File: src/rtl/muldiv_sequencer_pkg.sv
// Shared types for the HI/LO multiply/divide sequencer: op codes, FSM states
// and the instruction decode helper that lets the decoder drive start_i/op_i.
package muldiv_sequencer_pkg;

   typedef enum logic [2:0] {
      MD_MULT  = 3'd0,
      MD_MULTU = 3'd1,
      MD_DIV   = 3'd2,
      MD_DIVU  = 3'd3,
      MD_MTHI  = 3'd4,
      MD_MTLO  = 3'd5
   } muldiv_op_t;

   typedef enum logic [1:0] {
      ST_IDLE     = 2'd0,
      ST_MUL_WAIT = 2'd1,
      ST_DIV_ITER = 2'd2,
      ST_DIV_FIX  = 2'd3
   } muldiv_state_t;

   typedef logic [5:0] opcode_t;
   typedef logic [5:0] func_t;

   localparam opcode_t OPC_SPECIAL = 6'h00;
   localparam func_t   FN_MTHI     = 6'h11;
   localparam func_t   FN_MTLO     = 6'h13;
   localparam func_t   FN_MULT     = 6'h18;
   localparam func_t   FN_MULTU    = 6'h19;
   localparam func_t   FN_DIV      = 6'h1A;
   localparam func_t   FN_DIVU     = 6'h1B;

   typedef struct packed {
      logic       valid;
      muldiv_op_t op;
   } muldiv_dec_t;

   // Maps a SPECIAL-class instruction onto a muldiv op; valid=0 for anything else.
   function automatic muldiv_dec_t muldiv_decode(input opcode_t opcode, input func_t func);
      muldiv_dec_t d;
      d.valid = 1'b0;
      d.op    = MD_MULT;
      if (opcode == OPC_SPECIAL) begin
         case (func)
            FN_MTHI:  begin d.valid = 1'b1; d.op = MD_MTHI;  end
            FN_MTLO:  begin d.valid = 1'b1; d.op = MD_MTLO;  end
            FN_MULT:  begin d.valid = 1'b1; d.op = MD_MULT;  end
            FN_MULTU: begin d.valid = 1'b1; d.op = MD_MULTU; end
            FN_DIV:   begin d.valid = 1'b1; d.op = MD_DIV;   end
            FN_DIVU:  begin d.valid = 1'b1; d.op = MD_DIVU;  end
            default:  ;
         endcase
      end
      return d;
   endfunction

endpackage

File: src/rtl/muldiv_sequencer_if.sv
// Execute-stage <-> muldiv sequencer handshake bundle.
interface muldiv_sequencer_if;
   import muldiv_sequencer_pkg::*;

   logic        start_i;
   muldiv_op_t  op_i;
   logic [31:0] rs_i;
   logic [31:0] rt_i;
   logic        flush_i;
   logic        mf_req_i;
   logic        ready_o;
   logic        busy_o;
   logic        stall_o;
   logic        done_o;
   logic [31:0] hi_o;
   logic [31:0] lo_o;

   modport master (
      output start_i, op_i, rs_i, rt_i, flush_i, mf_req_i,
      input  ready_o, busy_o, stall_o, done_o, hi_o, lo_o
   );

   modport slave (
      input  start_i, op_i, rs_i, rt_i, flush_i, mf_req_i,
      output ready_o, busy_o, stall_o, done_o, hi_o, lo_o
   );
endinterface

File: src/rtl/muldiv_sequencer_div_core.sv
// Unsigned radix-2 restoring divider, one quotient bit per step.
// The remainder never exceeds the divisor, so 32 bits of remainder plus a
// 33-bit shifted trial value cover the full unsigned range.
module muldiv_sequencer_div_core #(
   parameter int DIV_STEPS = 32
) (
   input  logic        clk,
   input  logic        reset_ni,
   input  logic        load_i,
   input  logic        step_i,
   input  logic [31:0] dividend_i,
   input  logic [31:0] divisor_i,
   output logic [31:0] quotient_o,
   output logic [31:0] remainder_o,
   output logic        last_step_o
);

   logic [31:0] quo_q;
   logic [31:0] rem_q;
   logic [31:0] dvs_q;
   logic [5:0]  cnt_q;
   logic [32:0] shifted;
   logic        ge;
   logic [31:0] sub;

   // Trial subtraction for the current step.
   always_comb begin
      shifted = {rem_q, quo_q[31]};
      ge      = (shifted >= {1'b0, dvs_q});
      sub     = shifted[31:0] - dvs_q;
   end

   // Operand load, then one shift/subtract per step.
   always_ff @(posedge clk or negedge reset_ni) begin
      if (!reset_ni) begin
         quo_q <= '0;
         rem_q <= '0;
         dvs_q <= '0;
         cnt_q <= '0;
      end else if (load_i) begin
         quo_q <= dividend_i;
         rem_q <= '0;
         dvs_q <= divisor_i;
         cnt_q <= '0;
      end else if (step_i) begin
         rem_q <= ge ? sub : shifted[31:0];
         quo_q <= {quo_q[30:0], ge};
         cnt_q <= cnt_q + 6'd1;
      end
   end

   assign quotient_o  = quo_q;
   assign remainder_o = rem_q;
   assign last_step_o = (cnt_q == 6'(DIV_STEPS - 1));

endmodule

File: src/rtl/muldiv_sequencer.sv
// HI/LO owner: sequences the fixed-latency multiplier and iterative divider,
// stalls MFHI/MFLO and new ops while busy.
//
// state       | meaning
// ST_IDLE     | ready; MTHI/MTLO and divide-by-zero complete here
// ST_MUL_WAIT | product registered, counting down to HI/LO writeback
// ST_DIV_ITER | one restoring divider step per edge (32 edges)
// ST_DIV_FIX  | apply signs, write HI/LO, pulse done
module muldiv_sequencer
   import muldiv_sequencer_pkg::*;
#(
   parameter int MULT_LATENCY = 4,
   parameter int DIV_STEPS    = 32
) (
   input logic               clk,
   input logic               reset_ni,
   muldiv_sequencer_if.slave bus
);

   muldiv_state_t state_q, state_d;
   logic [31:0]   hi_q, hi_d, lo_q, lo_d;
   logic [63:0]   prod_q, prod_d;
   logic [3:0]    mcnt_q, mcnt_d;
   logic          done_q, done_d;
   logic          q_neg_q, q_neg_d, r_neg_q, r_neg_d;
   logic          busy;
   logic          accept;
   logic          div_load, div_step, div_last;
   logic          op_signed;
   logic [31:0]   rs_mag, rt_mag;
   logic [31:0]   quo, rem;
   logic [63:0]   ext_a, ext_b;

   assign accept    = bus.start_i && !bus.flush_i && (state_q == ST_IDLE);
   assign op_signed = (bus.op_i == MD_MULT) || (bus.op_i == MD_DIV);
   assign ext_a     = {{32{op_signed & bus.rs_i[31]}}, bus.rs_i};
   assign ext_b     = {{32{op_signed & bus.rt_i[31]}}, bus.rt_i};
   assign rs_mag    = (op_signed && bus.rs_i[31]) ? (~bus.rs_i + 32'd1) : bus.rs_i;
   assign rt_mag    = (op_signed && bus.rt_i[31]) ? (~bus.rt_i + 32'd1) : bus.rt_i;

   muldiv_sequencer_div_core #(.DIV_STEPS(DIV_STEPS)) u_div (
      .clk         (clk),
      .reset_ni    (reset_ni),
      .load_i      (div_load),
      .step_i      (div_step),
      .dividend_i  (rs_mag),
      .divisor_i   (rt_mag),
      .quotient_o  (quo),
      .remainder_o (rem),
      .last_step_o (div_last)
   );

   // State register.
   always_ff @(posedge clk or negedge reset_ni) begin
      if (!reset_ni) state_q <= ST_IDLE;
      else           state_q <= state_d;
   end

   // Next-state logic; flush always returns to idle.
   always_comb begin
      state_d = state_q;
      if (bus.flush_i) begin
         state_d = ST_IDLE;
      end else begin
         case (state_q)
            ST_IDLE: begin
               if (accept) begin
                  case (bus.op_i)
                     MD_MULT, MD_MULTU: state_d = ST_MUL_WAIT;
                     MD_DIV, MD_DIVU:   if (bus.rt_i != '0) state_d = ST_DIV_ITER;
                     default:           ;
                  endcase
               end
            end
            ST_MUL_WAIT: if (mcnt_q == '0) state_d = ST_IDLE;
            ST_DIV_ITER: if (div_last) state_d = ST_DIV_FIX;
            ST_DIV_FIX:  state_d = ST_IDLE;
            default:     state_d = ST_IDLE;
         endcase
      end
   end

   // Datapath next values: HI/LO commits, product, countdown, divider control.
   always_comb begin
      hi_d     = hi_q;
      lo_d     = lo_q;
      prod_d   = prod_q;
      mcnt_d   = mcnt_q;
      done_d   = 1'b0;
      q_neg_d  = q_neg_q;
      r_neg_d  = r_neg_q;
      div_load = 1'b0;
      div_step = 1'b0;
      if (!bus.flush_i) begin
         case (state_q)
            ST_IDLE: begin
               if (accept) begin
                  case (bus.op_i)
                     MD_MTHI: hi_d = bus.rs_i;
                     MD_MTLO: lo_d = bus.rs_i;
                     MD_MULT, MD_MULTU: begin
                        prod_d = ext_a * ext_b;
                        mcnt_d = 4'(MULT_LATENCY - 1);
                     end
                     MD_DIV, MD_DIVU: begin
                        if (bus.rt_i == '0) begin
                           hi_d   = '0;
                           lo_d   = '0;
                           done_d = 1'b1;
                        end else begin
                           div_load = 1'b1;
                           q_neg_d  = op_signed & (bus.rs_i[31] ^ bus.rt_i[31]);
                           r_neg_d  = op_signed & bus.rs_i[31];
                        end
                     end
                     default: ;
                  endcase
               end
            end
            ST_MUL_WAIT: begin
               if (mcnt_q == '0) begin
                  hi_d   = prod_q[63:32];
                  lo_d   = prod_q[31:0];
                  done_d = 1'b1;
               end else begin
                  mcnt_d = mcnt_q - 4'd1;
               end
            end
            ST_DIV_ITER: div_step = 1'b1;
            ST_DIV_FIX: begin
               lo_d   = q_neg_q ? (~quo + 32'd1) : quo;
               hi_d   = r_neg_q ? (~rem + 32'd1) : rem;
               done_d = 1'b1;
            end
            default: ;
         endcase
      end
   end

   // Datapath registers.
   always_ff @(posedge clk or negedge reset_ni) begin
      if (!reset_ni) begin
         hi_q    <= '0;
         lo_q    <= '0;
         prod_q  <= '0;
         mcnt_q  <= '0;
         done_q  <= 1'b0;
         q_neg_q <= 1'b0;
         r_neg_q <= 1'b0;
      end else begin
         hi_q    <= hi_d;
         lo_q    <= lo_d;
         prod_q  <= prod_d;
         mcnt_q  <= mcnt_d;
         done_q  <= done_d;
         q_neg_q <= q_neg_d;
         r_neg_q <= r_neg_d;
      end
   end

   // Handshake outputs derived from state.
   always_comb begin
      busy        = (state_q != ST_IDLE);
      bus.busy_o  = busy;
      bus.ready_o = !busy;
      bus.stall_o = (bus.mf_req_i || bus.start_i) && busy;
   end

   assign bus.done_o = done_q;
   assign bus.hi_o   = hi_q;
   assign bus.lo_o   = lo_q;

endmodule

File: src/flat_wrapper.sv
// flat-port wrapper written by rule: the top's interface ports become plain ports
module muldiv_sequencer_flat import muldiv_sequencer_pkg::*;
#(
   parameter int MULT_LATENCY = 4,
   parameter int DIV_STEPS    = 32
)
  (clk, reset_ni, bus_start_i, bus_op_i, bus_rs_i, bus_rt_i, bus_flush_i, bus_mf_req_i, bus_ready_o, bus_busy_o, bus_stall_o, bus_done_o, bus_hi_o, bus_lo_o);
  muldiv_sequencer_if bus_i ();
  input logic clk;
  input logic reset_ni;
  input wire logic [$bits(bus_i.start_i)-1:0] bus_start_i;
  input wire logic [$bits(bus_i.op_i)-1:0] bus_op_i;
  input wire logic [$bits(bus_i.rs_i)-1:0] bus_rs_i;
  input wire logic [$bits(bus_i.rt_i)-1:0] bus_rt_i;
  input wire logic [$bits(bus_i.flush_i)-1:0] bus_flush_i;
  input wire logic [$bits(bus_i.mf_req_i)-1:0] bus_mf_req_i;
  output wire logic [$bits(bus_i.ready_o)-1:0] bus_ready_o;
  output wire logic [$bits(bus_i.busy_o)-1:0] bus_busy_o;
  output wire logic [$bits(bus_i.stall_o)-1:0] bus_stall_o;
  output wire logic [$bits(bus_i.done_o)-1:0] bus_done_o;
  output wire logic [$bits(bus_i.hi_o)-1:0] bus_hi_o;
  output wire logic [$bits(bus_i.lo_o)-1:0] bus_lo_o;
  assign bus_i.start_i = bus_start_i;
  assign bus_i.op_i = bus_op_i;
  assign bus_i.rs_i = bus_rs_i;
  assign bus_i.rt_i = bus_rt_i;
  assign bus_i.flush_i = bus_flush_i;
  assign bus_i.mf_req_i = bus_mf_req_i;
  assign bus_ready_o = bus_i.ready_o;
  assign bus_busy_o = bus_i.busy_o;
  assign bus_stall_o = bus_i.stall_o;
  assign bus_done_o = bus_i.done_o;
  assign bus_hi_o = bus_i.hi_o;
  assign bus_lo_o = bus_i.lo_o;
  muldiv_sequencer #(.MULT_LATENCY(MULT_LATENCY), .DIV_STEPS(DIV_STEPS)) u_core (.clk(clk), .reset_ni(reset_ni), .bus(bus_i));
endmodule
File: config.mk
export PLATFORM = asap7
export DESIGN_NAME = muldiv_sequencer_flat
export DESIGN_NICKNAME = d
export VERILOG_FILES = /design/src/rtl/muldiv_sequencer_pkg.sv /design/src/rtl/muldiv_sequencer_if.sv /design/src/rtl/muldiv_sequencer_div_core.sv /design/src/rtl/muldiv_sequencer.sv /design/src/flat_wrapper.sv
export SDC_FILE = /design/constraint.sdc
export NUM_CORES = 2
export LEC_CHECK = 0
export BUFFER_PORTS_ARGS = -buffer_cell BUFx4_ASAP7_75t_R
export CAP_MARGIN = 20
export CORE_AREA = 0.5 0.5 45.1 45.3
export CORNER = WC
export DETAILED_ROUTE_END_ITERATION = 7
export DIE_AREA = 0 0 45.6 45.8
export SLEW_MARGIN = 15
export SYNTH_ARGS = -nofsm -noshare
export SYNTH_HDL_FRONTEND = slang
export SYNTH_SLANG_ARGS = --single-unit
File: constraint.sdc
# times in ps, capacitances in fF
create_clock -name clk -period 1860 [get_ports clk]
set_clock_uncertainty 10 [all_clocks]
set_input_delay 279 -clock clk [delete_from_list [all_inputs] [get_ports clk]]
set_output_delay 279 -clock clk [all_outputs]
set_load 5 [all_outputs]
==> flow_metrics.env <==
export IMPL_drt_iter0_drc=1383
export IMPL_cts_made_buffers=15
export IMPL_critPathLaunchType="input pin"
export IMPL_cp_common_cell="FAx1"
export IMPL_worst_hold_path_endpoint="u_core.bus.hi_o[9]$_DFFE_PN0P_"
export IMPL_reg2reg_depth=18
export IMPL_min_period_ps=1805
export IMPL_clockBufferDepth=3
export IMPL_die_height_um=45.8
export IMPL_hp_class="flip-flop to flip-flop"
export IMPL_rows=165
export IMPL_yosysUniqueCellTypes=40
export IMPL_nNetsFinal=8595
export IMPL_drv_slew=0
export IMPL_post_synth_and_or_nand_nor_area_fraction=0.213
export IMPL_final_cell_mix="INVx1, AND2x2, FAx1, XNOR2x2, NAND2x1"
export IMPL_start_util=0.398
export IMPL_nFillCells=10200
export IMPL_cpPeakStageDelay_ps=130
export IMPL_endpoint_kind="flip-flop"
export IMPL_critPathArrivalTime_ps=1884
export IMPL_grt_pass1_wl_mm=31.3
export IMPL_clock_latency_ps=102
export IMPL_io_buffer_count=139
export IMPL_grt_start_max_net_pins=70
export IMPL_r2r_slack_ps=659
export IMPL_ys_flop_type="DFFASRHQNx1"
export IMPL_slew_headroom=0.194
export IMPL_crit_required_ps=1938
export IMPL_fin_util=0.423
export IMPL_max_clock_freq_mhz=554
export IMPL_tns_ps=0
export IMPL_die_w_um=45.6
export IMPL_htreeDepth=1
export IMPL_crit_path_top_delay_cell="FAx1"
export IMPL_hold_viol=0
export IMPL_r2r_end="u_core.u_div.remainder_o[29]$_DFFE_PN0P_"
export IMPL_clk_pin_slew_ps=22
export IMPL_synth_compound_area_frac=0.107
export IMPL_worstMarginPinSlew_ps=258
export IMPL_wl_per_cell_um=2.61
export IMPL_hold_depth=1
export IMPL_yosysSeqAreaShare=0.115
export IMPL_cts_tree="built"
export IMPL_ioPinCount=140
export IMPL_syn_area_um2=790
export IMPL_drive_gt1_frac=0.389
export IMPL_synth_xor_area_share=0.126
export IMPL_async_flop_share=1.00
export IMPL_drt_pass1_iterations=4
export IMPL_status="completed"
export IMPL_gp_congestion=0.624
export IMPL_hold_path_startpoint="u_core.bus.hi_o[9]$_DFFE_PN0P_"
export IMPL_syn_avg_cell_area_um2=0.111
export IMPL_area_growth_pct=6.32
export IMPL_hold_buffers=0
export IMPL_place_hpwl_mm=17.6
export IMPL_m3_length_mm=10.6
export IMPL_n_antenna_cell=0
export IMPL_via_per_inst=7.18
export IMPL_synthAdderAreaFrac=0.291
export IMPL_grt_setup_unrepaired="false"
export IMPL_root_buffer="BUFx16f"
export IMPL_fin_crit_sh=0.971
export IMPL_setup_viol=0
export IMPL_cts_resized_gates=0
export IMPL_dieArea_um2=2090
export IMPL_grtUsageTotal=0.120
export IMPL_cts_sinks=239
export IMPL_syn_inst=7099
export IMPL_ys_ff_latch=239
export IMPL_cts_setup_buffers=0
export IMPL_via_count=56900
export IMPL_postRouteAntennaNets=0
export IMPL_core_area_um2=1980
export IMPL_grt_pass1_vias=53200
export IMPL_drc=0
export IMPL_crit_type="input pin to flip-flop"
export IMPL_synth_comb_area_leader="adder cells"
export IMPL_drt_total_wl_mm=20.7
export IMPL_top_layer_used="M7"
export IMPL_route_m4_wl_mm=2.40
export IMPL_yosys_warnings=1
export IMPL_wl_m2_mm=7.14
export IMPL_r2r_start="u_core.u_div.quotient_o[31]$_DFFE_PN0P_"
export IMPL_final_common_cell="INVx1"
export IMPL_maxCapViolCount=0
export IMPL_gr_total_overflow=0
export IMPL_path_max_fanout=5
-- cell families after synthesis --
group / after synthesis
compound gates: 770
xor+xnor: 623
fa+ha+maj: 1188
buf+inv: 2374
flops: 239
other cells: 1
simple gates: 1904
-- state kept, by name, indices dropped and copies added (netlist names) --
name	flops
u_core.u_div.remainder_o	32
u_core.mcnt_q	4
u_core.state_q	2
u_core.q_neg_q	1
u_core.u_div.cnt_q	6
u_core.r_neg_q	1
u_core.prod_q	64
u_core.bus.lo_o	32
u_core.bus.hi_o	32
u_core.bus.done_o	1
u_core.u_div.quotient_o	32
u_core.u_div.dvs_q	32
-- per-layer routing --
layer	vias to the layer above	track usage
M1	19000	-
M2	33800	0.283
M3	3850	0.255
M4	291	0.0235
M5	8	0.0202
M6	2	0
M7	-	0
-- through the flow --
step | area (um^2) | hold WS [ps] | instances | worst slack, ps
after floorplan | 803 | 69.3 | 7337 | 0.546
after global placement | 831 | 74.0 | 7893 | -37.4
after detailed placement | 831 | 74.3 | 7893 | -60.2
after CTS | 839 | 74.4 | 7918 | 49.8
after global routing | 840 | 75.5 | 7927 | 1.56
final | 840 | 73.2 | 7927 | 54.8
-- worst max-delay path by stage --
stage          cells past startpoint                            end         start  slack (ps)
2_1_floorplan                     35  u_core.prod_q[62]$_DFFE_PN0P_   bus_rs_i[1]         0.5
3_3_place_gp                      31  u_core.prod_q[58]$_DFFE_PN0P_   bus_op_i[2]         -37
3_5_place_dp                      31  u_core.prod_q[58]$_DFFE_PN0P_   bus_op_i[2]         -60
4_1_cts                           31  u_core.prod_q[58]$_DFFE_PN0P_   bus_op_i[2]          50
5_1_grt                           31  u_core.prod_q[60]$_DFFE_PN0P_  bus_rs_i[14]           2
6_report                          29  u_core.prod_q[57]$_DFFE_PN0P_   bus_op_i[2]          55
-- cells in the mapped netlist, drive strengths merged (10+ instances only) --
library cell	n	area (um^2)
AND2	1057	92.5
AND3	93	8.14
AND4	26	2.65
AND5	10	1.17
AO21	150	13.1
AO22	30	3.94
AO32	16	1.87
AOI21	103	12.0
BUF	412	30.5
DFFASRHQN	239	90.6
FA	1017	208
INV	1962	85.8
MAJ	171	22.4
NAND2	315	27.6
NOR2	159	13.9
OA21	261	26.6
OA211	89	10.4
OA22	19	2.77
OAI21	61	7.12
OAI22	16	2.33
OR2	90	7.87
OR3	119	10.4
OR4	21	2.14
XNOR2	458	73.5
XOR2	165	26.5
-- critical path: cells and delay by family --
kind | cells | cell delay [ps]
buffers and inverters | 8 | 261
AOI/OAI and AO/OA | 5 | 223
and+or+nand+nor | 5 | 275
adders and majority gates | 11 | 836
-- area by class of cell --
type / count / area, um^2 / share of cell area
Clock buffer: 20 / 7.14 / 0.00850
Clock inverter: 5 / 0.860 / 0.00102
Inverter: 1962 / 85.9 / 0.102
Multi-Input combinational cell: 4485 / 583 / 0.694
Sequential cell: 239 / 90.6 / 0.108
Tap cell: 413 / 12.0 / 0.0143
Tie cell: 239 / 10.5 / 0.0124
Timing Repair Buffer: 564 / 49.7 / 0.0592
Power is left out: the tool's default activity adds up to more than one toggle a clock period on the data nets, which glitch-free logic cannot reach.
